## config.mk

```make
export PLATFORM = ihp-sg13g2
export DESIGN_NAME = lif_chain
export DESIGN_NICKNAME = d
export VERILOG_FILES = /design/src/rtl/lif_chain.sv
export SDC_FILE = /design/constraint.sdc
export NUM_CORES = 1
export LEC_CHECK = 0
export BUFFER_PORTS_ARGS = -buffer_cell sg13g2_buf_2
export CAP_MARGIN = 25
export CORE_MARGIN = 20
export CORE_UTILIZATION = 38
export DETAILED_ROUTE_END_ITERATION = 8
export GPL_ROUTABILITY_DRIVEN = 0
export GPL_TIMING_DRIVEN = 0
export PLACE_DENSITY = 0.64
export SYNTH_ARGS = -nofsm -noshare
export SYNTH_HDL_FRONTEND = slang
export SYNTH_SLANG_ARGS = --single-unit
```

## constraint.sdc

```tcl
create_clock -name clk -period 3.1 [get_ports clk]
set_input_delay 0.775 -clock clk [delete_from_list [all_inputs] [get_ports clk]]
set_output_delay 0.775 -clock clk [all_outputs]
set_load 0.01 [all_outputs]
```

## src/rtl/lif_chain.sv

```systemverilog
// Cascade of N leaky integrate-and-fire neurons sharing one input current, with
// a run-time threshold, refractory hold-off and a saturating output spike counter.
module lif_chain #(
    parameter int          N           = 4,
    parameter int          W           = 8,
    parameter int          LEAK_SHIFT  = 1,
    parameter logic [W-1:0] SYN_W      = 8'd40,
    parameter int          REFRACT     = 2,
    parameter int          THRESH_INIT = 200
) (
    input  logic                 clk,
    input  logic                 rst,
    input  logic                 en,
    input  logic [W-1:0]         current,
    input  logic                 cfg_we,
    input  logic [W-1:0]         cfg_thresh,
    input  logic [$clog2(N)-1:0] sel,
    input  logic                 cnt_clr,
    output logic [N-1:0]         spike,
    output logic [W-1:0]         state_out,
    output logic [7:0]           spike_cnt
);

    localparam int SELW = $clog2(N);
    localparam int RW   = (REFRACT > 0) ? $clog2(REFRACT + 1) : 1;
    localparam logic [RW-1:0] REFR_LOAD = RW'(REFRACT);

    logic [W-1:0]   thresh_reg;
    logic [7:0]     cnt_reg;
    logic [N-1:0]   spike_reg;
    logic [N*W-1:0] state_flat;

    for (genvar gi = 0; gi < N; gi++) begin : g_neuron
        logic [W-1:0]  state_reg;
        logic [RW-1:0] refr_reg;
        logic          spike_bit_reg;
        logic [W-1:0]  in_k;
        logic [W-1:0]  leaked;
        logic [W:0]    sum_wide;
        logic [W-1:0]  sum;

        if (gi == 0) begin : g_head
            assign in_k = current;
        end else begin : g_tail
            // Predecessor's registered spike adds the synaptic weight one edge after it fires
            logic [W:0] in_wide;
            assign in_wide = {1'b0, current}
                           + (spike_reg[gi-1] ? {1'b0, SYN_W} : {(W+1){1'b0}});
            assign in_k = in_wide[W] ? {W{1'b1}} : in_wide[W-1:0];
        end

        assign leaked   = state_reg - (state_reg >> LEAK_SHIFT);
        assign sum_wide = {1'b0, leaked} + {1'b0, in_k};
        assign sum      = sum_wide[W] ? {W{1'b1}} : sum_wide[W-1:0];

        always_ff @(posedge clk or posedge rst) begin
            if (rst) begin
                state_reg     <= '0;
                refr_reg      <= '0;
                spike_bit_reg <= 1'b0;
            end else if (en) begin
                if (refr_reg != '0) begin
                    state_reg     <= '0;
                    refr_reg      <= refr_reg - RW'(1);
                    spike_bit_reg <= 1'b0;
                end else if (sum >= thresh_reg) begin
                    state_reg     <= '0;
                    refr_reg      <= REFR_LOAD;
                    spike_bit_reg <= 1'b1;
                end else begin
                    state_reg     <= sum;
                    spike_bit_reg <= 1'b0;
                end
            end
        end

        assign spike_reg[gi]            = spike_bit_reg;
        assign state_flat[gi*W +: W]    = state_reg;
    end

    // Threshold writes land regardless of en; compares on the same edge see the old value
    always_ff @(posedge clk or posedge rst) begin
        if (rst) begin
            thresh_reg <= W'(THRESH_INIT);
        end else if (cfg_we) begin
            thresh_reg <= cfg_thresh;
        end
    end

    always_ff @(posedge clk or posedge rst) begin
        if (rst) begin
            cnt_reg <= '0;
        end else if (cnt_clr) begin
            cnt_reg <= '0;
        end else if (spike_reg[N-1] && (cnt_reg != 8'hFF)) begin
            cnt_reg <= cnt_reg + 8'd1;
        end
    end

    always_comb begin
        state_out = '0;
        for (int i = 0; i < N; i++) begin
            if (sel == SELW'(i)) begin
                state_out = state_flat[i*W +: W];
            end
        end
    end

    assign spike     = spike_reg;
    assign spike_cnt = cnt_reg;

endmodule

```

==> results.toml, run 1 <==
[run_status]
status = "finished with violations"
violations = "fanout limit"

[clock_network]
cts_buffers = 17
cts_tree = "done"
h-tree-depth = 4
clk_pin_slew_worst_paths_ps = 30
insertion_delay_ps = 300
cts_max_path_buffers = 2
cts_root_buf = "buf_8"
cts.sinks = 60

[worst_setup_path]
r2r-start = "g_neuron[3].state_reg[1]"
r2r-end = "g_neuron[3].state_reg[5]"
cp-start-kind = "input port"
worst-setup-path-type = "input port to register"
r2r_cells = 19
r2r_slack_ps = 350
crit_path_end_kind = "register"
cp_max_fo = 8
crit_required_ps = 3230
crit_arrival_ps = 3100

[die]
fp.coreArea_sq_mm = 0.0312
die_w_microns = 220
nWellTaps = 0
start_util_pct = 39.4
ios = 43
die_y_microns = 220
rows = 46
dieArea_sq_mm = 0.0483

[timing]
setup_viol = 0
hold_viol_final = 0
setup_tns_ps = 0
drv_fanout = 1
post-route-period-util_pct = 95.9
worst_slew_pin_slew_ps = 340
max_freq_ghz = 0.336
slew_violations = 0
fin_skew_ps = 6.06
fin_crit_ps = 2970
max-slew-margin-rel_pct = 86.4

[synthesis]
synthSimpleGateAreaFrac_pct = 31.1
muxShareOfSynthArea_pct = 3.51
synth_seq_area_share_pct = 23.9
yosys.area.top_type = "dfrbpq_1"
synth_compound_area_share_pct = 23.4
yosysMostFrequentCell = "o21ai_1"
synthFlopType = "dfrbpq_1"
synth_seq_cells = 60
yosys_warnings = 1
syn_inst = 990
synth_common_cells = "103 x o21ai_1, 99 x nand2_1, 92 x nor2_1"
yosys-top-cells-area = "dfrbpq_1 24%, o21ai_1 7.6%, nand2_1 5.8%"
synth_cell_types = 37
synth_top_area_share_pct = 23.9
syn_area_sq_mm = 0.0123
synth_xor_area_share_pct = 6.85
synth_comb_area_leader = "simple AND/OR/NAND/NOR gates"
avgSynthCellArea_sq_um = 12.4
synth_nets = 1013

[grt]
track_usage_pct = 9.04
antenna_found_initial = 0
first_global_vias = 7219
grt_pass1_wl_microns = 49300
gr-total-overflow = 0
grt_start_max_net_pins = 17

[min_path]
holdPathStages = 2
hp-class = "register to register"
min_to = "g_neuron[0].refr_reg[0]"
worstHoldStart = "g_neuron[0].refr_reg[0]"

[detailed_routing]
drt-initial-drc-count = 487
drc = 0
viasPerCell = 6.60
wirelength_microns = 32800
route.metal4.wl_microns = 1870
num_vias = 7511
dr_wl_metal3_microns = 14900
first_pass_iters = 5
drt-metal2-wl_microns = 16000
detail-route-antenna-nets = 0
wire_per_inst_microns = 28.8

[cells_and_area]
n_antenna_cell = 0
drive_above_1_share_pct = 12.0
largest_reg_flops = 32
nets = 1159
fill_cells = 1974
synthToLayoutAreaGrowth_pct = 16.5
fin_cells = 1138

[placed_design]
numPortBuffers = 31
dp_hpwl_microns = 25800
placed_cells = 1084

[power_and_ir_drop]
p_total_mw = 5.27
ir_drop_uv = 11800
leakagePower_nw = 1120
power.density_mw_per_mm2 = 368

[job]
cap_violations = 0
[cell type report]
cell class / instances / area (sq um) / share of cell area (%)
plain buffers: 107 / 1140 / 7.93
clock buffers: 17 / 749 / 5.23
clock inverters: 4 / 21.8 / 0.152
inverters: 47 / 256 / 1.79
multi-input cells: 774 / 8040 / 56.1
flip-flops and latches: 60 / 2940 / 20.5
repair buffers: 129 / 1180 / 8.26
[critical path: stages]
cell      delay (ps)
buf_16            60
buf_8             80
a21o_2           150
buf_8            100
buf_8             80
buf_16            80
buf_16            70
buf_16            70
a221oi_1         150
or3_1            170
mux2_1           200
a22oi_1           90
a22oi_1          120
o21ai_1          160
nand4_1          140
nand4_1          120
a21oi_2           90
buf_1             90
nand2_2           40
nand2_2           60
o21ai_1          190
[worst max-delay path by stage]
stage	start	endpoint	slack, ps	depth (start not counted)
2_1_floorplan	current[5]	g_neuron[1].state_reg[0]	360	18
3_3_place_gp	current[4]	g_neuron[1].spike_bit_reg	-160	18
3_5_place_dp	current[3]	g_neuron[1].state_reg[0]	-1070	23
4_1_cts	current[1]	g_neuron[2].state_reg[0]	20	20
5_1_grt	current[4]	g_neuron[2].state_reg[0]	-2	18
6_report	current[3]	g_neuron[1].spike_bit_reg	130	21
[cell families (layout without fill, tap and decap cells)]
logic type / Yosys count / after routing
simple gates: 426 / 426
buf+inv: 156 / 304
flops: 60 / 60
xor+xnor: 58 / 58
mux: 15 / 15
compound gates: 275 / 275
[layer usage]
layer | track usage [%] | vias up | part of all wire, %
Metal5 | 0 | - | 0.10
Metal4 | 0.211 | 2 | 5.7
Metal3 | 14.9 | 266 | 45
Metal2 | 21.8 | 3446 | 49
Metal1 | - | 3797 | -
[where the power goes]
part           internal, mW  switching [mW]
registers              1.38          0.0964
logic                  1.17            1.52
clock network         0.776           0.326
[metrics by stage]
step                      utilization (%)  setup WS, ps  cell area [sq um]  hold WS, ps
after floorplan                         -           356              12300          263
after global placement               40.3          -164              12600          278
after detailed placement             41.8         -1070              13000          279
after CTS                            44.9          18.5              14000          288
after global routing                 45.9         -2.05              14300          302
final                                45.9           128              14300          287
[cells in the final DEF, fill, tap and decap left out, drive strengths merged]
master,netlist,layout
a21o,42,42
a21oi,64,64
a221oi,29,29
a22oi,37,37
and2,27,27
and3,24,24
and4,9,9
buf,109,253
dfrbpq,60,60
inv,47,51
mux2,7,7
mux4,8,8
nand2,101,101
nand2b,22,22
nand3,41,41
nand3b,5,5
nand4,17,17
nor2,93,93
nor2b,13,13
nor3,27,27
nor4,7,7
o21ai,103,103
or2,20,20
or3,15,15
or4,5,5
xnor2,45,45
xor2,13,13
[timing repair]
action / CTS / global route
endpoints found under the setup margin: 28 / 35
setup buffers: 14 / 21
pin swaps: 22 / 29
hold endpoints to repair: 0 / 0
resized for setup: 18 / 27
hold buffers: 0 / 0
Note: power is estimated with default switching activity, not from simulation.
==> inputs of run 2 (changes only) <==
Settings changed: PLACE_DENSITY 0.64 to unset, PLACE_DENSITY_LB_ADDON set to 0.1.
==> run 2 against run 1 <==
The run still ends with fanout limit unresolved. Sequential power is essentially flat. Register-to-register slack gained 50 ps. Hold slack lost 1.6 ps. Global-route usage grew 0.24 points. Non-clock buffer count shrank 6. Combinational power shrank 3%. Die area is the same. Setup slack gained 14 ps. First-iteration DRC count grew 5.5%. Final area shrank 1.1%. Critical path depth shrank 2.
==> results.toml, run 2 (same netlist as run 1, synthesis figures left out) <==
[detailed_routing]
viasPerCell = 6.58
first_pass_iters = 5
wirelength_microns = 33600
detail-route-antenna-nets = 0
drt-initial-drc-count = 514
num_vias = 7453
drc = 0
wire_per_inst_microns = 29.7

[worst_setup_path]
r2r-start = "g_neuron[0].state_reg[2]"
crit_required_ps = 3260
r2r_slack_ps = 400
crit_path_end_kind = "register"
cp_max_fo = 8
worst-setup-path-type = "input port to register"
cp-start-kind = "input port"
crit_arrival_ps = 3120
r2r_cells = 20
r2r-end = "g_neuron[0].state_reg[0]"

[placed_design]
pre_cts_ws_ps = -894
numPortBuffers = 31
place_area_sq_mm = 0.0130
dp_hpwl_microns = 26800
placed_cells = 1085

[timing]
post-route-period-util_pct = 95.4
drv_fanout = 1
fin_ws_ps = 142
max-slew-margin-rel_pct = 86.1
fin_skew_ps = 11.2
slew_violations = 0
max_freq_ghz = 0.338
worst_slew_pin_slew_ps = 350
hold_viol_final = 0
setup_viol = 0
fin_crit_ps = 2960

[min_path]
min_to = "g_neuron[2].refr_reg[1]"
hp-class = "register to register"
holdPathStages = 2
worstHoldStart = "g_neuron[2].refr_reg[1]"

[grt]
track_usage_pct = 9.28
grt_pass1_wl_microns = 50500
gr-total-overflow = 0
grt_start_max_net_pins = 17
first_global_vias = 7243
antenna_found_initial = 0

[cells_and_area]
fin_cells = 1132
final_area_sq_mm = 0.0142
largest_reg_flops = 32
nets = 1153
drive_above_1_share_pct = 12.0
synthToLayoutAreaGrowth_pct = 15.3
most-common-layout-cells = "126 x buf_1, 103 x o21ai_1, 98 x nand2_1"
layout_commonest_cell = "buf_1"
n_antenna_cell = 0

[die]
dieArea_sq_mm = 0.0483
die_w_microns = 220
rows = 46
die_y_microns = 220
nWellTaps = 0
fp.coreArea_sq_mm = 0.0312
ios = 43
start_util_pct = 39.4

[run_status]
violations = "fanout limit"
status = "finished with violations"

[clock_network]
insertion_delay_ps = 300
cts_tree = "done"
h-tree-depth = 4
cts_root_buf = "buf_8"
clk_pin_slew_worst_paths_ps = 30
postCtsHoldBufs = 0
cts_buffers = 17
cts_max_path_buffers = 2
cts.sinks = 60

[job]
cap_violations = 0

[power_and_ir_drop]
power.density_mw_per_mm2 = 367
p_total_mw = 5.20
ir_drop_uv = 5710
leakagePower_nw = 1120
run 2: area by class of cell:
cell class	instances	area (sq um)
Buffer	108	1140
Clock buffer	17	749
Clock inverter	4	21.8
Fill cell	2036	17000
Inverter	47	258
Multi-Input combinational cell	774	8010
Sequential cell	60	2940
Timing Repair Buffer	122	1060
run 2: routing by layer:
layer	vias up	track usage, %	routed length (microns)
Metal5	-	0	0
Metal4	0	0.0643	1400
Metal3	203	15.5	15500
Metal2	3466	22.3	16700
Metal1	3784	-	-
run 2: where the power goes:
group	internal, mW	switching, mW
sequential	1.38	0.0962
clock	0.775	0.326
combinational	1.13	1.49
total	3.29	1.91
run 2: repair_timing:
action,in CTS,in global routing
pin swaps,8,23
setup buffers,7,20
gates resized for setup,9,30
setup endpoints to repair,26,35
gates cloned,0,0
run 2: worst max-delay path: stages:
cell,delay [ps]
buf_2,90
buf_4,110
buf_1,190
nor2_1,100
o21ai_1,180
buf_2,130
nand3_1,110
a21o_1,130
nand4_1,80
and2_1,110
xnor2_1,160
a221oi_1,120
buf_2,120
buf_1,80
nor4_1,140
or3_1,130
nand3_1,120
buf_2,120
o21ai_1,110
run 2: how the worst max path moves through the flow:
stage          startpoint                        end  slack [ps]  depth (start not counted)
6_report       current[4]  g_neuron[2].spike_bit_reg         140                         19
5_1_grt        current[4]   g_neuron[1].state_reg[0]          -7                         23
4_1_cts        current[4]   g_neuron[1].state_reg[0]         -20                         22
3_5_place_dp   current[4]   g_neuron[1].state_reg[0]        -890                         22
3_3_place_gp   current[4]   g_neuron[2].state_reg[0]        -220                         16
2_1_floorplan  current[5]   g_neuron[1].state_reg[0]         360                         18
run 2: through the flow:
step | setup TNS, ps | hold slack (ps) | util (%)
3_5_place_dp | -16380 | 277 | 41.8
6_report | 0 | 285 | 45.4
4_1_cts | -19.7 | 285 | 44.6
3_3_place_gp | -2290 | 279 | 40.3
2_1_floorplan | 0 | 263 | -
5_1_grt | -15.3 | 302 | 45.4
